The PDK used here is ASAP7 with modified .lib files: the timing, capacitance and power values were changed, while the .lef, .gds and wire RC files are unchanged. All results below are for the modified .lib, and differ from what the original PDK gives.

[src/rtl/mem_arb_pkg.sv]
// Shared types and constants for the two-master memory arbiter.
package mem_arb_pkg;

  typedef enum logic [1:0] {
    ST_IDLE   = 2'd0,
    ST_ACCESS = 2'd1,
    ST_DONE   = 2'd2
  } arb_state_e;

  localparam logic M0 = 1'b0;
  localparam logic M1 = 1'b1;

  localparam logic ARB_RR    = 1'b0;
  localparam logic ARB_FIXED = 1'b1;

  typedef struct packed {
    logic        we;
    logic [31:0] addr;
    logic [3:0]  mask;
    logic [31:0] data;
  } mem_req_t;

  // A read never drives byte lanes, so its mask is cleared when latched.
  function automatic mem_req_t make_req(input logic we, input logic [31:0] addr,
                                        input logic [3:0] mask, input logic [31:0] data);
    mem_req_t r;
    r.we   = we;
    r.addr = addr;
    r.mask = we ? mask : 4'h0;
    r.data = data;
    return r;
  endfunction

endpackage

[src/rtl/mem_arb_pick.sv]
// Combinational 2-way winner select; produces a one-hot grant from the request pair.
module mem_arb_pick
  import mem_arb_pkg::*;
(
  input  logic [1:0] req_i,
  input  logic       last_i,
  input  logic       mode_i,
  output logic [1:0] grant_o
);

  // Tie goes to m0 in fixed mode, otherwise to whichever master was not served last.
  always_comb begin
    grant_o = 2'b00;
    case (req_i)
      2'b01: grant_o = 2'b01;
      2'b10: grant_o = 2'b10;
      2'b11: begin
        if ((mode_i == ARB_FIXED) || (last_i == M1)) begin
          grant_o = 2'b01;
        end else begin
          grant_o = 2'b10;
        end
      end
      default: grant_o = 2'b00;
    endcase
  end

endmodule

[src/rtl/mem_arbiter.sv]
// Shares one 32-bit memory port between two req/ack masters; latches the winner's
// request, drives memory for a fixed access time and returns a one-cycle ack.
module mem_arbiter
  import mem_arb_pkg::*;
#(
  parameter int RD_LATENCY = 1,
  parameter int ARB_MODE   = 0
) (
  input  logic        clk,
  input  logic        reset_n_i,
  input  logic        m0_req_i,
  input  logic        m0_we_i,
  input  logic [31:0] m0_addr_i,
  input  logic [3:0]  m0_wr_mask_i,
  input  logic [31:0] m0_data_i,
  output logic        m0_ack_o,
  output logic [31:0] m0_data_o,
  input  logic        m1_req_i,
  input  logic        m1_we_i,
  input  logic [31:0] m1_addr_i,
  input  logic [3:0]  m1_wr_mask_i,
  input  logic [31:0] m1_data_i,
  output logic        m1_ack_o,
  output logic [31:0] m1_data_o,
  output logic [31:0] mem_addr_o,
  output logic        mem_we_o,
  output logic [3:0]  mem_wr_mask_o,
  output logic [31:0] mem_data_o,
  input  logic [31:0] mem_data_i,
  output logic [1:0]  grant_o,
  output logic        busy_o
);

  localparam logic [3:0] RD_LAT_C = RD_LATENCY[3:0];
  localparam logic       MODE_C   = (ARB_MODE == 0) ? ARB_RR : ARB_FIXED;

  arb_state_e  state_q, state_d;
  mem_req_t    req_q, req_d;
  logic [3:0]  cnt_q, cnt_d;
  logic        last_q, last_d;
  logic [1:0]  grant_q, grant_d;
  logic        busy_q, busy_d;
  logic        mem_we_q, mem_we_d;
  logic [1:0]  ack_q, ack_d;
  logic [31:0] m0_data_q, m0_data_d;
  logic [31:0] m1_data_q, m1_data_d;
  logic [1:0]  win_s;

  mem_arb_pick u_pick (
    .req_i   ({m1_req_i, m0_req_i}),
    .last_i  (last_q),
    .mode_i  (MODE_C),
    .grant_o (win_s)
  );

  // Next-state and next-output computation for the IDLE -> ACCESS -> DONE sequence.
  always_comb begin
    state_d   = state_q;
    req_d     = req_q;
    cnt_d     = cnt_q;
    last_d    = last_q;
    grant_d   = grant_q;
    busy_d    = busy_q;
    mem_we_d  = 1'b0;
    ack_d     = 2'b00;
    m0_data_d = 32'h0;
    m1_data_d = 32'h0;
    case (state_q)
      ST_IDLE: begin
        if (win_s != 2'b00) begin
          if (win_s[1]) begin
            req_d = make_req(m1_we_i, m1_addr_i, m1_wr_mask_i, m1_data_i);
          end else begin
            req_d = make_req(m0_we_i, m0_addr_i, m0_wr_mask_i, m0_data_i);
          end
          mem_we_d = req_d.we;
          grant_d  = win_s;
          busy_d   = 1'b1;
          cnt_d    = 4'd0;
          state_d  = ST_ACCESS;
        end else begin
          grant_d = 2'b00;
          busy_d  = 1'b0;
        end
      end
      ST_ACCESS: begin
        if (req_q.we) begin
          ack_d   = grant_q;
          state_d = ST_DONE;
        end else if (cnt_q == RD_LAT_C) begin
          // Read data is valid in this cycle; it is handed straight to the owner's data flop.
          ack_d = grant_q;
          if (grant_q[1]) begin
            m1_data_d = mem_data_i;
          end else begin
            m0_data_d = mem_data_i;
          end
          state_d = ST_DONE;
        end else begin
          cnt_d = cnt_q + 4'd1;
        end
      end
      ST_DONE: begin
        last_d  = grant_q[1];
        grant_d = 2'b00;
        busy_d  = 1'b0;
        state_d = ST_IDLE;
      end
      default: begin
        grant_d = 2'b00;
        busy_d  = 1'b0;
        state_d = ST_IDLE;
      end
    endcase
  end

  // State and output registers; last-grant resets to m1 so m0 wins the first tie.
  always_ff @(posedge clk or negedge reset_n_i) begin
    if (!reset_n_i) begin
      state_q   <= ST_IDLE;
      req_q     <= '0;
      cnt_q     <= 4'd0;
      last_q    <= M1;
      grant_q   <= 2'b00;
      busy_q    <= 1'b0;
      mem_we_q  <= 1'b0;
      ack_q     <= 2'b00;
      m0_data_q <= 32'h0;
      m1_data_q <= 32'h0;
    end else begin
      state_q   <= state_d;
      req_q     <= req_d;
      cnt_q     <= cnt_d;
      last_q    <= last_d;
      grant_q   <= grant_d;
      busy_q    <= busy_d;
      mem_we_q  <= mem_we_d;
      ack_q     <= ack_d;
      m0_data_q <= m0_data_d;
      m1_data_q <= m1_data_d;
    end
  end

  assign mem_addr_o    = req_q.addr;
  assign mem_wr_mask_o = req_q.mask;
  assign mem_data_o    = req_q.data;
  assign mem_we_o      = mem_we_q;
  assign grant_o       = grant_q;
  assign busy_o        = busy_q;
  assign m0_ack_o      = ack_q[0];
  assign m1_ack_o      = ack_q[1];
  assign m0_data_o     = m0_data_q;
  assign m1_data_o     = m1_data_q;

endmodule
[config.mk]
export PLATFORM = asap7
export DESIGN_NAME = mem_arbiter
export DESIGN_NICKNAME = d
export VERILOG_FILES = /design/src/rtl/mem_arb_pkg.sv /design/src/rtl/mem_arb_pick.sv /design/src/rtl/mem_arbiter.sv
export SDC_FILE = /design/constraint.sdc
export NUM_CORES = 1
export LEC_CHECK = 0
export ABC_CLOCK_PERIOD_IN_PS = 580
export BC_NLDM_LIB_FILES = /design/modified/asap7sc7p5t_AO_RVT_FF_nldm_211120.lib /design/modified/asap7sc7p5t_INVBUF_RVT_FF_nldm_220122.lib /design/modified/asap7sc7p5t_OA_RVT_FF_nldm_211120.lib /design/modified/asap7sc7p5t_SIMPLE_RVT_FF_nldm_211120.lib /design/modified/asap7sc7p5t_SEQ_RVT_FF_nldm_220123.lib
export BUFFER_PORTS_ARGS = -buffer_cell BUFx2_ASAP7_75t_R
export CAP_MARGIN = 0
export CORE_UTILIZATION = 55
export CORNER = BC
export CTS_CLUSTER_DIAMETER = 10
export DETAILED_ROUTE_END_ITERATION = 12
export PLACE_DENSITY_LB_ADDON = 0.25
export SYNTH_ARGS = -nofsm -noshare
export SYNTH_HDL_FRONTEND = slang
export SYNTH_SLANG_ARGS = --single-unit
[constraint.sdc]
# times in ps, capacitances in fF
create_clock -name clk -period 580 [get_ports clk]
set_input_delay 116 -clock clk [delete_from_list [all_inputs] [get_ports clk]]
set_output_delay 116 -clock clk [all_outputs]
set_load 2 [all_outputs]
[asap7_excerpts/config.mk]
# From asap7/config.mk (excerpt)
# A value set with ?= is a default, which the design's own settings replace.
export DONT_USE_CELLS          = *x1p*_ASAP7* *xp*_ASAP7*
export DONT_USE_CELLS          += SDF* ICG*
export IO_PLACER_H             ?= M4
export IO_PLACER_V             ?= M5
export PLACE_DENSITY ?= 0.60
export MIN_ROUTING_LAYER       ?= M2
export MIN_CLK_ROUTING_LAYER   ?= M4
export MAX_ROUTING_LAYER       ?= M7
[asap7_excerpts/tech.lef]
# From asap7/lef/asap7_tech_1x_201209.lef (excerpt)
LAYER M1
  TYPE ROUTING ;
  DIRECTION VERTICAL ;
  PITCH 0.036 ;
  WIDTH 0.018 ;
END M1
LAYER M2
  TYPE ROUTING ;
  DIRECTION HORIZONTAL ;
  WIDTH 0.018 ;
  PITCH 0.045 0.036 ;
END M2
LAYER M3
  TYPE ROUTING ;
  DIRECTION VERTICAL ;
  PITCH 0.036 ;
  WIDTH 0.018 ;
END M3
LAYER M4
  TYPE ROUTING ;
  DIRECTION HORIZONTAL ;
  PITCH 0.048 ;
  WIDTH 0.024 ;
END M4
LAYER M5
  TYPE ROUTING ;
  DIRECTION VERTICAL ;
  PITCH 0.048 ;
  WIDTH 0.024 ;
END M5
LAYER M6
  TYPE ROUTING ;
  DIRECTION HORIZONTAL ;
  PITCH 0.064 ;
  WIDTH 0.032 ;
END M6
LAYER M7
  TYPE ROUTING ;
  DIRECTION VERTICAL ;
  PITCH 0.064 ;
  WIDTH 0.032 ;
  TYPE ROUTING ;
  DIRECTION VERTICAL ;
END M7
# From asap7/lef/asap7sc7p5t_28_R_1x_220121a.lef (excerpt)
SITE asap7sc7p5t
  CLASS CORE ;
  SIZE 0.054 BY 0.270 ;
END asap7sc7p5t
[asap7_excerpts/setRC.tcl]
# From asap7/setRC.tcl (excerpt)
# kohm/um and fF/um, for estimates until the routed wires are extracted.
set_layer_rc -layer M2 -resistance 4.62311E-02 -capacitance 1.84542E-01
set_layer_rc -layer M3 -resistance 3.63251E-02 -capacitance 1.53955E-01
set_layer_rc -layer M4 -resistance 2.03083E-02 -capacitance 1.89434E-01
set_layer_rc -layer M5 -resistance 1.93005E-02 -capacitance 1.71593E-01
set_layer_rc -layer M6 -resistance 1.18619E-02 -capacitance 1.76146E-01
set_layer_rc -layer M7 -resistance 1.25311E-02 -capacitance 1.47030E-01
set_wire_rc -signal -resistance 3.23151E-02 -capacitance 1.73323E-01
set_wire_rc -clock -resistance 5.13971E-02 -capacitance 1.44549E-01
[asap7_excerpts/modified/cells.lib]
/* modified .lib: these are not the original PDK's values */
/* An excerpt, not the whole library; the values are the modified ones that the flow read. Cells:
   for some kinds of gate, the type with the most total area after synthesis (run 1). It also covers
   part of the worst setup path after synthesis (run 1). Some of that path's arcs have their delay
   table, with only the index points near the path's slews and loads. Of an arc's conditions, only
   those that set its delay on the path are kept. The other tables are samples, cut to their first
   index points. Units and nominal conditions, the same in each file, are given once. Other cells,
   attributes and tables are omitted. */
/* /design/modified/asap7sc7p5t_AO_RVT_FF_nldm_211120.lib (modified) */
library (asap7sc7p5t_AO_RVT_FF_nldm_211120) {
  delay_model : table_lookup;
  capacitive_load_unit (1,ff);
  leakage_power_unit : "1pW";
  time_unit : "1ps";
  voltage_unit : "1V";
  nom_voltage : 0.77;
  lu_table_template (delay_template_7x7_x1) {
    variable_1 : input_net_transition;
    variable_2 : total_output_net_capacitance;
  }
  cell (AO21x1_ASAP7_75t_R) {
    area : 0.08748;
    leakage_power () {
      value : 53.3098;
    }
    pin (Y) {
      direction : output;
      function : "(A1 * A2) + (B)";
      timing () {
        related_pin : "B";
        timing_sense : positive_unate;
        timing_type : combinational;
        when : "(!A1 * A2)";
        cell_rise (delay_template_7x7_x1) {
          index_1 ("5, 10, 20");
          index_2 ("0.72, 1.44");
          values ( \
            "9.82585, 11.8538", \
            "11.2402, 13.2415", \
            "13.2556, 15.2983" \
          );
        }
      }
    }
    pin (A1) {
      direction : input;
      capacitance : 0.551807;
    }
    pin (A2) {
      direction : input;
      capacitance : 0.564414;
    }
    pin (B) {
      direction : input;
      capacitance : 0.564672;
    }
  }
}
/* /design/modified/asap7sc7p5t_INVBUF_RVT_FF_nldm_220122.lib (modified) */
library (asap7sc7p5t_INVBUF_RVT_FF_nldm_211120) {
  lu_table_template (delay_template_7x7_x1) {
    variable_1 : input_net_transition;
    variable_2 : total_output_net_capacitance;
  }
  power_lut_template (power_template_7x7_x1) {
    variable_1 : input_transition_time;
    variable_2 : total_output_net_capacitance;
  }
  cell (BUFx2_ASAP7_75t_R) {
    area : 0.0729;
    leakage_power () {
      value : 47.8382;
    }
    pin (Y) {
      direction : output;
      function : "A";
      timing () {
        related_pin : "A";
        timing_sense : positive_unate;
        timing_type : combinational;
        cell_rise (delay_template_7x7_x1) {
          index_1 ("10, 20, 40, 80");
          index_2 ("1.44, 2.88, 5.76, 11.52, 23.04");
          values ( \
            "20.2687, 23.5215, 29.3076, 40.2472, 61.7507", \
            "24.1219, 27.3543, 33.1257, 44.0638, 65.5825", \
            "29.353, 32.6894, 38.4799, 49.5223, 71.0505", \
            "36.1015, 39.6231, 45.5489, 56.5096, 78.1687" \
          );
        }
      }
      internal_power () {
        related_pin : "A";
        rise_power (power_template_7x7_x1) {
          index_1 ("5, 10, 20");
          index_2 ("1.44, 2.88, 5.76");
          values ( \
            "0.16898, 0.176692, 0.184876", \
            "0.163922, 0.170637, 0.178429", \
            "0.159628, 0.164319, 0.168493" \
          );
        }
      }
    }
    pin (A) {
      direction : input;
      capacitance : 0.703991;
    }
  }
  cell (INVx1_ASAP7_75t_R) {
    area : 0.04374;
    leakage_power () {
      value : 20.222;
    }
    pin (Y) {
      direction : output;
      function : "!A";
      timing () {
        related_pin : "A";
        timing_sense : negative_unate;
        timing_type : combinational;
        cell_rise (delay_template_7x7_x1) {
          index_1 ("5, 10, 20");
          index_2 ("1.44, 2.88, 5.76");
          values ( \
            "7.1766, 11.048, 18.6838", \
            "8.86013, 12.7141, 20.3897", \
            "11.6701, 16.235, 23.9147" \
          );
        }
      }
    }
    pin (A) {
      direction : input;
      capacitance : 0.752088;
    }
  }
}
/* /design/modified/asap7sc7p5t_OA_RVT_FF_nldm_211120.lib (modified) */
library (asap7sc7p5t_OA_RVT_FF_nldm_211120) {
  lu_table_template (delay_template_7x7_x1) {
    variable_1 : input_net_transition;
    variable_2 : total_output_net_capacitance;
  }
  power_lut_template (power_template_7x7_x1) {
    variable_1 : input_transition_time;
    variable_2 : total_output_net_capacitance;
  }
  cell (OA211x2_ASAP7_75t_R) {
    area : 0.11664;
    leakage_power () {
      value : 45.0467;
    }
    pin (Y) {
      direction : output;
      function : "(A1 * B * C) + (A2 * B * C)";
      internal_power () {
        related_pin : "C";
        when : "(!A1 * A2 * B)";
        rise_power (power_template_7x7_x1) {
          index_1 ("5, 10");
          index_2 ("1.44, 2.88, 5.76");
          values ( \
            "0.208009, 0.213447, 0.221816", \
            "0.20608, 0.211334, 0.219776" \
          );
        }
      }
    }
    pin (A1) {
      direction : input;
      capacitance : 0.514108;
    }
    pin (A2) {
      direction : input;
      capacitance : 0.541898;
    }
    pin (B) {
      direction : input;
      capacitance : 0.415166;
    }
    pin (C) {
      direction : input;
      capacitance : 0.424898;
    }
  }
  cell (OA21x2_ASAP7_75t_R) {
    area : 0.10206;
    pin (Y) {
      direction : output;
      function : "(A1 * B) + (A2 * B)";
      timing () {
        related_pin : "A2";
        timing_sense : positive_unate;
        timing_type : combinational;
        cell_rise (delay_template_7x7_x1) {
          index_1 ("5, 10");
          index_2 ("1.44, 2.88");
          values ( \
            "19.4743, 22.7247", \
            "21.2385, 24.4884" \
          );
        }
      }
    }
    pin (A1) {
      direction : input;
      capacitance : 0.587439;
    }
    pin (A2) {
      direction : input;
      capacitance : 0.616065;
    }
    pin (B) {
      direction : input;
      capacitance : 0.604505;
    }
  }
}
/* /design/modified/asap7sc7p5t_SIMPLE_RVT_FF_nldm_211120.lib (modified) */
library (asap7sc7p5t_SIMPLE_RVT_FF_nldm_250407) {
  lu_table_template (delay_template_7x7) {
    variable_1 : input_net_transition;
    variable_2 : total_output_net_capacitance;
  }
  cell (AND3x2_ASAP7_75t_R) {
    area : 0.10206;
    cell_leakage_power : 42.1477;
    leakage_power () {
      value : 42.1477;
    }
    pin (Y) {
      direction : output;
      function : "(A * B * C)";
      timing () {
        related_pin : "A";
        timing_sense : positive_unate;
        timing_type : combinational;
        cell_rise (delay_template_7x7) {
          index_1 ("5, 10, 20");
          index_2 ("1.44, 2.88, 5.76");
          values ( \
            "33.4465, 38.3948, 46.6124", \
            "35.6318, 40.5806, 48.7881", \
            "40.3312, 45.2514, 53.4444" \
          );
        }
      }
    }
    pin (A) {
      direction : input;
      capacitance : 0.595255;
    }
    pin (B) {
      direction : input;
      capacitance : 0.557225;
    }
    pin (C) {
      direction : input;
      capacitance : 0.587421;
    }
  }
  cell (NAND2x1_ASAP7_75t_R) {
    area : 0.08748;
    cell_leakage_power : 55.4973;
    leakage_power () {
      value : 55.4973;
    }
    pin (Y) {
      direction : output;
      function : "(!A) + (!B)";
      timing () {
        related_pin : "A";
        timing_sense : negative_unate;
        timing_type : combinational;
        cell_rise (delay_template_7x7) {
          index_1 ("5, 10, 20");
          index_2 ("0.72, 1.44, 2.88");
          values ( \
            "8.91818, 11.2208, 15.6967", \
            "10.8031, 13.1194, 17.6258", \
            "14.1384, 16.8945, 21.5786" \
          );
        }
      }
    }
    pin (A) {
      direction : input;
      capacitance : 0.927923;
    }
    pin (B) {
      direction : input;
      capacitance : 0.929273;
    }
  }
  cell (NOR2x1_ASAP7_75t_R) {
    area : 0.08748;
    cell_leakage_power : 16.0555;
    leakage_power () {
      value : 16.0555;
    }
    pin (Y) {
      direction : output;
      function : "(!A * !B)";
      timing () {
        related_pin : "A";
        timing_sense : negative_unate;
        timing_type : combinational;
        cell_rise (delay_template_7x7) {
          index_1 ("5, 10");
          index_2 ("0.72, 1.44, 2.88");
          values ( \
            "8.92376, 11.4083, 16.2677", \
            "10.5267, 13.0905, 17.9742" \
          );
        }
      }
    }
    pin (A) {
      direction : input;
      capacitance : 0.969602;
    }
    pin (B) {
      direction : input;
      capacitance : 0.982729;
    }
  }
  cell (OR2x2_ASAP7_75t_R) {
    area : 0.08748;
    cell_leakage_power : 81.1672;
    leakage_power () {
      value : 81.1672;
    }
    pin (Y) {
      direction : output;
      function : "(A) + (B)";
      timing () {
        related_pin : "A";
        timing_sense : positive_unate;
        timing_type : combinational;
        cell_rise (delay_template_7x7) {
          index_1 ("5, 10, 20");
          index_2 ("1.44, 2.88");
          values ( \
            "14.7122, 17.1382", \
            "16.3197, 18.7394", \
            "19.3495, 21.7691" \
          );
        }
      }
    }
    pin (A) {
      direction : input;
      capacitance : 0.602825;
    }
    pin (B) {
      direction : input;
      capacitance : 0.600644;
    }
  }
  cell (TIEHIx1_ASAP7_75t_R) {
    area : 0.04374;
    cell_leakage_power : 0.579447;
    leakage_power () {
      value : 0.579447;
    }
    pin (H) {
      direction : output;
      function : "1";
    }
  }
}
/* /design/modified/asap7sc7p5t_SEQ_RVT_FF_nldm_220123.lib (modified) */
library (asap7sc7p5t_SEQ_RVT_FF_nldm_220123) {
  lu_table_template (delay_template_7x7) {
    variable_1 : input_net_transition;
    variable_2 : total_output_net_capacitance;
  }
  power_lut_template (passive_power_template_7x1) {
    variable_1 : input_transition_time;
  }
  cell (DFFASRHQNx1_ASAP7_75t_R) {
    area : 0.37908;
    leakage_power () {
      value : 129.656;
    }
    pin (QN) {
      direction : output;
      function : "IQN";
      timing () {
        related_pin : "CLK";
        timing_sense : non_unate;
        timing_type : rising_edge;
        cell_rise (delay_template_7x7) {
          index_1 ("5, 10, 20");
          index_2 ("0.72, 1.44, 2.88");
          values ( \
            "38.7911, 42.4996, 48.6207", \
            "40.382, 44.1011, 50.2251", \
            "43.2251, 46.9447, 53.0682" \
          );
        }
      }
    }
    pin (CLK) {
      direction : input;
      capacitance : 0.472963;
      internal_power () {
        when : "(!D * !RESETN * !SETN * !QN)";
        rise_power (passive_power_template_7x1) {
          index_1 ("5, 10, 20");
          values ( \
            "0.24753, 0.243948, 0.240479" \
          );
        }
      }
    }
    pin (D) {
      direction : input;
      capacitance : 0.586023;
    }
    pin (RESETN) {
      direction : input;
      capacitance : 0.754734;
    }
    pin (SETN) {
      direction : input;
      capacitance : 1.09459;
    }
    ff (IQN,IQNN) {
      clear : "!SETN";
      clocked_on : "CLK";
      next_state : "!D";
      preset : "!RESETN";
    }
  }
}
Results with the modified .lib:
# The excerpt's cells in the synthesized netlist (run 1)
synth_cells_by_type:
  columns: ["cell_type", "n", "area_um2"]
  rows:
  - ["DFFASRHQNx1", 146, 55.346]
  - ["BUFx2", 119, 8.675]
  - ["OA211x2", 70, 8.165]
  - ["OA21x2", 70, 7.144]
  - ["INVx1", 146, 6.386]
  - ["AND3x2", 60, 6.124]
  - ["AO21x1", 70, 6.124]
  - ["OR2x2", 69, 6.036]
  - ["NOR2x1", 5, 0.437]
  - ["NAND2x1", 3, 0.262]
  - ["TIEHIx1", 1, 0.044]
  - ["types not in the excerpt (13)", 37, 4.243]
  - ["all cells", 796, 108.986]

# Cell delays on the worst setup path before layout (run 1)
# No wires, ideal clock.
synth_path_start:
  path_type: "in2reg"
  port_arrival_ps: 116.0
synth_arcs:
  columns: ["cell_type", "arc", "edge_in_out", "input_transition_ps", "fanout", "load_cap_fF", "arc_delay_ps"]
  rows:
  - ["INVx1", "A->Y", "fall->rise", 0.0, 3, 2.43, 8.2]
  - ["BUFx2", "A->Y", "rise->rise", 15.5, 10, 6.23, 32.3]
  - ["BUFx2", "A->Y", "rise->rise", 30.2, 10, 5.42, 35.2]
  - ["OA211x2", "A2->Y", "rise->rise", 27.4, 1, 0.56, 29.1]
  - ["AO21x1", "B->Y", "rise->rise", 10.0, 1, 0.62, 11.0]
  - ["OA21x2", "A2->Y", "rise->rise", 7.4, 1, 0.59, 18.4]
synth_capture:
  t_arrival_ps: 250.1
  required_time_ps: 564.4
  setup_slack_ps: 314.3

Results with the modified .lib:
==> flow_summary.json, run 1 <==
{
  "crit_chain": "BUFx2 -> OAI21x1 -> BUFx3 -> AO21x1 -> OA21x2",
  "layout-drive-gt1-share": 0.539,
  "layout_common_cells": "BUFx2 (310), INVx1 (146), DFFASRHQNx1 (146), TIEHIx1 (146)",
  "syn_inst": 796,
  "outcome": "completed",
  "peakVddDrop_v": 0.00458,
  "cts_tree": "done",
  "fmax_ghz": 2.93,
  "critPathRequiredTime_ps": 666,
  "power.share.switching": 0.411,
  "slew_headroom": 0.128,
  "gp_congestion": 0.567,
  "postCtsSetupBuffers": 0,
  "power_frac_seq": 0.262,
  "synth_top_area_cell": "DFFASRHQNx1",
  "vias": 8253,
  "final_nets": 1329,
  "num_rows": 51,
  "leakagePower_nw": 40.8,
  "synth_fa_ha_area_frac": 0,
  "cts-hold-fix-buffers": 0,
  "syn_avg_cell_area_um2": 0.137,
  "grt_pass1_wl_um": 3900,
  "intPower_w": 0.000902,
  "min_period_ps": 341,
  "drv_cap": 0,
  "clock-root-buffer": "BUFx4",
  "yosysWarnings": 1,
  "ys_top_cells_by_area": "DFFASRHQNx1 (51%), BUFx2 (8.0%), OA211x2 (7.5%), OA21x2 (6.6%), INVx1 (5.9%)",
  "worst_pin_slew_ps": 279,
  "clkLatencyLatePin_ps": 98,
  "synth_top_area_share": 0.508,
  "wl_um": 2520,
  "overflow": 0,
  "gr-usage-all-layers": 0.117,
  "die_area_um2": 258,
  "cp_top_family": "compound AO/OA/AOI/OAI gates",
  "final_core_util": 0.721,
  "numPortBuffers": 311,
  "ys_ff_latch": 146,
  "synthSimpleGateAreaFrac": 0.139,
  "core_um2": 193,
  "drtIter0Drc": 222,
  "wl_per_cell_um": 1.99,
  "p_comb_frac": 0.482,
  "syn_to_final_growth_pct": 27.9,
  "setup_violations": 0,
  "cts-resized-gates": 0,
  "skew_ps": 6.02,
  "critPathMaxStageDelay_ps": 106,
  "first_pass_iters": 4,
  "cts.path.max_buffers": 2,
  "io_pins": 312,
  "power_density_nw_per_um2": 11000,
  "cp_slowest_cell": "OAI21x1",
  "antenna_left": 0,
  "synth_comb_area_leader": "compound AO/OA/AOI/OAI gates",
  "hold_path_class": "primary input to flip-flop",
  "arrival_ps": 427,
  "diodes": 0,
  "cp-end-kind": "flip-flop",
  "mostFrequentLayoutCell": "BUFx2",
  "fin_crit_sh": 0.588,
  "p_clk_frac": 0.256,
  "syn_area_um2": 109,
  "drc": 0,
  "die_w_um": 16.1,
  "synth_compound_area_frac": 0.206,
  "setup_tns_ps": 0,
  "die_h_um": 16.1,
  "grt_start_max_net_pins": 74,
  "crit_type": "primary input to flip-flop",
  "slew_viol_final": 0,
  "finalHoldViolations": 0,
  "ys_seq_area_frac": 0.508,
  "htreeDepth": 4,
  "synth_xor_area_frac": 0,
  "grt_pass1_vias": 7752,
  "switchingPower_w": 0.000630,
  "clkTransAtPathRegs_ps": 20,
  "cp_max_fo": 34,
  "cts_sinks": 146,
  "via_per_inst": 6.50,
  "rsz0062_at_grt": "false",
  "cp_num_buf_inv": 2,
  "startpoint_type": "primary input",
  "initial_core_util": 0.564,
  "cts_made_buffers": 17,
  "hpwl_um": 1820,
  "synth_cell_types": 24
}
registers in the layout, summed over array words and instances, names as in the netlist, 2 cells and up:
register,cells
ack_q,2
cnt_q,4
grant_o,2
m0_data_o,32
m1_data_o,32
mem_addr_o,32
mem_data_o,32
mem_wr_mask_o,4
state_q,2
worst paths after layout:
check	slack, ps	endpoint	depth (start not counted)	start
worst max-delay path	239	mem_addr_o[27]$_DFFE_PN0P_	5	m1_req_i
worst min-delay path	37	m0_data_o[31]$_DFF_PN0_	2	mem_data_i[31]
worst max register to register	264	m1_data_o[21]$_DFF_PN0_	4	state_q[0]$_DFFE_PN0P_
worst min register to register	45	ack_q[0]$_DFF_PN0_	1	grant_o[0]$_DFFE_PN0N_
max in group asynchronous	390	m0_data_o[3]$_DFF_PN0_	2	reset_n_i
min in group asynchronous	44	mem_data_o[5]$_DFFE_PN0P_	1	reset_n_i
final cells by class:
type,count,area [µm²]
clock inverter,11,1.87
fill,1020,54.0
tie,146,6.39
clock buffer,21,5.12
multi-input combinational,377,37.6
tap,102,2.97
sequential,146,55.3
timing repair buffer,320,23.6
inverter,147,6.44
synthesized netlist by cell type (all sizes together):
cell and count:
AND2 2, AND3 71, AND4 2, AND5 1
AO21 70, AO32 4, AOI21 1, BUF 125
DFFASRHQN 146, INV 147, NAND2 3, NOR2 5
OA21 70, OA211 70, OA31 1, OAI21 2
OR2 70, OR3 5, TIEHI 1
cells by family after synthesis:
kind of cell | Yosys count
AO/OA/AOI/OAI | 218
buffers and inverters | 272
flip-flops | 146
other | 1
AND/OR/NAND/NOR | 159
metal layers:
layer	vias to the layer above	wire, µm	GRT usage
M3	758	1170	0.224
M6	2	0	0
M4	193	414	0.0622
M1	3078	-	-
M7	-	4	0
M5	4	165	0.0500
M2	4218	771	0.245
metrics by stage:
stage / hold WS [ps] / setup slack [ps] / std cells / power, W / area, µm²
2_1_floorplan: 43.2 / 314 / 941 / 0.00105 / 115
3_3_place_gp: 44.7 / 162 / 1238 / 0.00114 / 132
3_5_place_dp: 45.1 / 157 / 1238 / 0.00115 / 132
4_1_cts: 35.5 / 252 / 1270 / 0.00154 / 139
5_1_grt: 32.9 / 237 / 1270 / 0.00158 / 139
6_report: 37.4 / 239 / 1270 / 0.00153 / 139
power groups by stage:
stage / Clock [W] / Combinational, W / Sequential, W
floorplan: 0 / 0.000644 / 0.000405
global placement: 0 / 0.000730 / 0.000407
detailed placement: 0 / 0.000736 / 0.000409
CTS: 0.000394 / 0.000740 / 0.000402
global route: 0.000405 / 0.000773 / 0.000406
finish: 0.000392 / 0.000739 / 0.000402
No activity file was read; power rests on OpenSTA's default activity.
==> run 2, diff against run 1 <==
--- a/config.mk
+++ b/config.mk
@@ -5,11 +5,11 @@
 export SDC_FILE = /design/constraint.sdc
 export NUM_CORES = 1
 export LEC_CHECK = 0
-export ABC_CLOCK_PERIOD_IN_PS = 580
+export ABC_CLOCK_PERIOD_IN_PS = 310
 export BC_NLDM_LIB_FILES = /design/modified/asap7sc7p5t_AO_RVT_FF_nldm_211120.lib /design/modified/asap7sc7p5t_INVBUF_RVT_FF_nldm_220122.lib /design/modified/asap7sc7p5t_OA_RVT_FF_nldm_211120.lib /design/modified/asap7sc7p5t_SIMPLE_RVT_FF_nldm_211120.lib /design/modified/asap7sc7p5t_SEQ_RVT_FF_nldm_220123.lib
 export BUFFER_PORTS_ARGS = -buffer_cell BUFx2_ASAP7_75t_R
 export CAP_MARGIN = 0
-export CORE_UTILIZATION = 55
+export CORE_UTILIZATION = 46
 export CORNER = BC
 export CTS_CLUSTER_DIAMETER = 10
 export DETAILED_ROUTE_END_ITERATION = 12
==> constraint.sdc (replaced) <==
# times in ps, capacitances in fF
create_clock -name clk -period 310 [get_ports clk]
set_input_delay 62 -clock clk [delete_from_list [all_inputs] [get_ports clk]]
set_output_delay 62 -clock clk [all_outputs]
set_load 2 [all_outputs]
Results with the modified .lib:
==> flow_summary.json, run 2 (synthesis gave the netlist of run 1 again) <==
{
  "drtIter0Drc": 166,
  "die_area_um2": 302,
  "grt_start_max_net_pins": 64,
  "cp_slowest_cell": "DFFASRHQNx1",
  "fmax_ghz": 3.65,
  "gp_congestion": 0.574,
  "cts_sinks": 146,
  "clkTransAtPathRegs_ps": 20,
  "grt_pass1_vias": 8332,
  "clkLatencyLatePin_ps": 98,
  "die_w_um": 17.4,
  "htreeDepth": 4,
  "cp-end-kind": "flip-flop",
  "power_frac_seq": 0.264,
  "slew_headroom": 0.378,
  "power_density_nw_per_um2": 19200,
  "p_clk_frac": 0.241,
  "gr-usage-all-layers": 0.107,
  "p_comb_frac": 0.495,
  "drv_cap": 0,
  "cp_num_buf_inv": 1,
  "outcome": "completed",
  "worst_pin_slew_ps": 199,
  "core_um2": 232,
  "numPortBuffers": 311,
  "intPower_w": 0.00167,
  "peakVddDrop_v": 0.00613,
  "rr_startpoint": "cnt_q[0]$_DFFE_PN0P_",
  "pre_cts_ws_ps": 35.9,
  "setup_tns_ps": 0,
  "overflow": 0,
  "critPathRequiredTime_ps": 391,
  "initial_core_util": 0.470,
  "layout-drive-gt1-share": 0.585,
  "crit_chain": "INVx2 -> AND4x2 -> AND3x4 -> AND3x2",
  "via_per_inst": 6.19,
  "finalHoldViolations": 0,
  "fin_crit_sh": 0.884,
  "slew_viol_final": 0,
  "cts_made_buffers": 17,
  "leakagePower_nw": 43.9,
  "syn_to_final_growth_pct": 36.5,
  "setup_violations": 0,
  "hpwl_um": 1940,
  "diodes": 0,
  "min_period_ps": 274,
  "die_h_um": 17.4,
  "num_rows": 56,
  "grt_pass1_wl_um": 4150,
  "final_nets": 1458,
  "rsz0062_at_grt": "false",
  "switchingPower_w": 0.00119,
  "cts.path.max_buffers": 2,
  "reg2reg_slack_ps": 36,
  "wl_per_cell_um": 1.91,
  "skew_ps": 5.60,
  "r2r_end": "m0_data_o[16]$_DFF_PN0_",
  "vias": 8727,
  "power.share.switching": 0.416,
  "clock-root-buffer": "BUFx4",
  "cp_max_fo": 32,
  "wl_um": 2690,
  "antenna_left": 0,
  "setup_slack_ps": 36.1,
  "path_depth": 4,
  "cp_top_family": "simple AND/OR/NAND/NOR gates",
  "rr_worst_depth": 4,
  "mostFrequentLayoutCell": "BUFx2",
  "first_pass_iters": 4,
  "io_pins": 312,
  "critPathMaxStageDelay_ps": 64,
  "drc": 0,
  "arrival_ps": 355,
  "layout_common_cells": "BUFx2 (429), INVx1 (146), DFFASRHQNx1 (146), TIEHIx1 (146)",
  "startpoint_type": "flip-flop",
  "hold_path_class": "primary input to asynchronous set/reset pin",
  "crit_type": "flip-flop to flip-flop",
  "cts_tree": "done"
}
## run 2: cell count changes in the layout (fill, tap and decap cells not counted)
cell and change:
INVx8 -2, BUFx24 -2, INVx6 -1, BUFx6f +5, INVx4 +1, BUFx2 +119
BUFx3 +5, INVx5 +4, CKINVDCx5p33 -1, BUFx12 +2, INVx3 -1
## run 2: stage by stage
stage	area (µm²)	hold WS (ps)	instances	total power, W	utilization
final	149	3.19	1409	0.00285	0.642
after global routing	149	0.0389	1409	0.00296	0.642
after CTS	148	0.113	1398	0.00287	0.638
after detailed placement	134	47.8	1258	0.00215	0.577
after global placement	134	47.6	1258	0.00215	0.577
after floorplan	115	34.9	941	0.00196	-
## run 2: worst reg2reg max path: stages, from the launching register on
cell and delay (ps):
DFFASRHQNx1 64, INVx2 15, AND4x2 49, AND3x4 62, AND3x2 68
## run 2: worst max-delay path by stage
stage / slack, ps / end / startpoint
2_1_floorplan: 71 / m1_data_o[1]$_DFF_PN0_ / cnt_q[0]$_DFFE_PN0P_
3_3_place_gp: 37 / mem_we_o$_DFF_PN0_ / m0_req_i
3_5_place_dp: 36 / mem_we_o$_DFF_PN0_ / m0_req_i
4_1_cts: 38 / grant_o[1] / grant_o[1]$_DFFE_PN0N_
5_1_grt: 30 / m0_data_o[16]$_DFF_PN0_ / cnt_q[0]$_DFFE_PN0P_
6_report: 36 / m0_data_o[16]$_DFF_PN0_ / cnt_q[0]$_DFFE_PN0P_
## run 2: cell type report
class                   instances  area [µm²]
clock buffers                  21        4.71
inverters                     147        6.44
multi-input cells             377        37.6
repair buffers                449        33.4
tie cells                     146        6.39
well taps                     112        3.27
clock inverters                11        1.56
fillers                      1250        83.1
flip-flops and latches        146        55.3
## run 2: routing by layer
layer | global-route usage | vias up | routed length [µm]
M1 | - | 3336 | -
M2 | 0.225 | 4541 | 880
M3 | 0.210 | 673 | 1260
M4 | 0.0528 | 177 | 397
M5 | 0.0395 | 0 | 153
M6 | 0 | 0 | 0
M7 | 0 | - | 0
## run 2: power groups by stage
stage / Clock (W) / Sequential [W] / Combinational, W
5_1_grt: 0.000714 / 0.000763 / 0.00148
2_1_floorplan: 0 / 0.000757 / 0.00120
3_3_place_gp: 0 / 0.000766 / 0.00138
4_1_cts: 0.000693 / 0.000755 / 0.00142
6_report: 0.000688 / 0.000753 / 0.00141
3_5_place_dp: 0 / 0.000768 / 0.00138
## run 2: repair_timing
action                     4_1_cts  5_1_grt
setup endpoints to repair        0        0
setup buffers                    0        0
gates resized for setup          0        0
hold endpoints to repair       134       18
hold buffers                   108       11
==> run 3, diff against run 2 <==
--- a/config.mk
+++ b/config.mk
@@ -5,14 +5,13 @@
 export SDC_FILE = /design/constraint.sdc
 export NUM_CORES = 1
 export LEC_CHECK = 0
-export ABC_CLOCK_PERIOD_IN_PS = 310
 export BC_NLDM_LIB_FILES = /design/modified/asap7sc7p5t_AO_RVT_FF_nldm_211120.lib /design/modified/asap7sc7p5t_INVBUF_RVT_FF_nldm_220122.lib /design/modified/asap7sc7p5t_OA_RVT_FF_nldm_211120.lib /design/modified/asap7sc7p5t_SIMPLE_RVT_FF_nldm_211120.lib /design/modified/asap7sc7p5t_SEQ_RVT_FF_nldm_220123.lib
-export BUFFER_PORTS_ARGS = -buffer_cell BUFx2_ASAP7_75t_R
 export CAP_MARGIN = 0
-export CORE_UTILIZATION = 46
+export CORE_UTILIZATION = 57
 export CORNER = BC
 export CTS_CLUSTER_DIAMETER = 10
 export DETAILED_ROUTE_END_ITERATION = 12
+export DONT_BUFFER_PORTS = 1
 export PLACE_DENSITY_LB_ADDON = 0.25
 export SYNTH_ARGS = -nofsm -noshare
 export SYNTH_HDL_FRONTEND = slang
Results with the modified .lib:
==> flow_summary.json, run 3 (synthesis gave the netlist of run 1 again) <==
{
  "cp_common_cell": "BUFx2",
  "diodes": 0,
  "startpoint_type": "flip-flop",
  "gp_congestion": 0.581,
  "die_h_um": 15.8,
  "clkLatencyLatePin_ps": 98,
  "crit_chain": "OAI21x1 -> BUFx6f -> AO32x1 -> BUFx2 -> OA21x2 -> BUFx2",
  "die_w_um": 15.8,
  "cts_tree": "done",
  "clock-root-buffer": "BUFx4",
  "min_period_ps": 306,
  "drv_cap": 0,
  "io_pins": 312,
  "numPortBuffers": 0,
  "final_nets": 1267,
  "cp_slowest_cell": "DFFASRHQNx1",
  "fmax_ghz": 3.27,
  "layout-drive-gt1-share": 0.514,
  "cts_made_buffers": 17,
  "pre_cts_ws_ps": 43.6,
  "cp_max_fo": 70,
  "cp_num_buf_inv": 3,
  "critPathRequiredTime_ps": 390,
  "cp_top_family": "flip-flops",
  "cp-end-kind": "flip-flop",
  "peakVddDrop_v": 0.00617,
  "worst_pin_slew_ps": 173,
  "clkTransAtPathRegs_ps": 21,
  "mostFrequentLayoutCell": "BUFx2",
  "cts_sinks": 146,
  "slew_headroom": 0.458,
  "slew_viol_final": 0,
  "arrival_ps": 386,
  "hpwl_um": 1690,
  "htreeDepth": 4,
  "skew_ps": 7.48,
  "syn_to_final_growth_pct": 23.3,
  "leakagePower_nw": 38.4,
  "placed_area_um2": 110,
  "power_density_nw_per_um2": 19800,
  "setup_violations": 0,
  "drtIter0Drc": 289,
  "grt_pass1_vias": 7629,
  "wl_per_cell_um": 2.12,
  "num_rows": 50,
  "drc": 0,
  "setup_slack_ps": 4.26,
  "postCtsSetupBuffers": 0,
  "outcome": "completed",
  "gr-usage-all-layers": 0.119,
  "hold_path_class": "primary input to flip-flop",
  "via_per_inst": 6.89,
  "overflow": 0,
  "antenna_left": 0,
  "setup_tns_ps": 0,
  "first_pass_iters": 4,
  "vias": 8307,
  "layout_common_cells": "BUFx2 (246), INVx1 (146), DFFASRHQNx1 (146), TIEHIx1 (146)",
  "design_area_um2": 134,
  "final_core_util": 0.723,
  "grt_start_max_net_pins": 147,
  "fin_crit_sh": 0.986,
  "critPathMaxStageDelay_ps": 85,
  "initial_core_util": 0.586,
  "crit_type": "flip-flop to flip-flop",
  "die_area_um2": 250,
  "cts.path.max_buffers": 2,
  "finalHoldViolations": 0,
  "rsz0062_at_grt": "false",
  "wl_um": 2560,
  "grt_pass1_wl_um": 3810,
  "core_um2": 186
}
run 3: final timing paths:
kind	to	cells after the start	start	slack, ps
max in group asynchronous	m0_data_o[11]$_DFF_PN0_	4	reset_n_i	181
hold / removal	m1_data_o[8]$_DFF_PN0_	3	mem_data_i[8]	5
setup / recovery	mem_wr_mask_o[2]$_DFFE_PN0P_	6	last_q$_DFFE_PN1P_	4
hold reg to reg	ack_q[0]$_DFF_PN0_	1	grant_o[0]$_DFFE_PN0N_	46
setup reg to reg	mem_wr_mask_o[2]$_DFFE_PN0P_	6	last_q$_DFFE_PN1P_	4
min in group asynchronous	mem_data_o[8]$_DFFE_PN0P_	3	reset_n_i	10
run 3: power by group:
part           leakage, nW  internal [W]  switching (W)  total [W]
Sequential            11.0      0.000663      0.0000995   0.000762
Clock                 2.67      0.000293       0.000330   0.000624
Combinational         24.7      0.000558       0.000712    0.00127
Total                 38.4       0.00151        0.00114    0.00266
run 3: cell type report:
type	count	area, µm²
clock buffers	18	3.81
clock inverters	14	1.98
repair buffers	258	19.9
fillers	878	51.6
tie cells	146	6.39
well taps	100	2.92
flip-flops and latches	146	55.3
inverters	147	6.44
multi-input cells	377	37.6
run 3: through the flow:
| stage | instances | hold slack, ps | power [W] |
|---|---|---|---|
| after global routing | 1206 | -0.0787 | 0.00275 |
| final | 1206 | 4.82 | 0.00266 |
| after detailed placement | 926 | 45.5 | 0.00191 |
| after global placement | 926 | 45.9 | 0.00190 |
| after floorplan | 941 | 34.9 | 0.00196 |
| after CTS | 1151 | -19.6 | 0.00262 |
run 3: layer usage:
metal | share of wire | routed length, µm | track usage
M2 | 0.28 | 711 | 0.240
M3 | 0.48 | 1220 | 0.239
M4 | 0.17 | 443 | 0.0588
M5 | 0.072 | 184 | 0.0504
M6 | 0 | 0 | 0
M7 | 0 | 0 | 0
run 3: repair_timing:
action                                 4_1_cts  5_1_grt
setup endpoints to repair                    0        2
hold buffers                               193       54
endpoints found under the hold margin      281       51
run 3: tightest hold or removal path, cell delays in order:
cell and delay (ps):
BUFx2 15, BUFx2 19, AND3x2 20
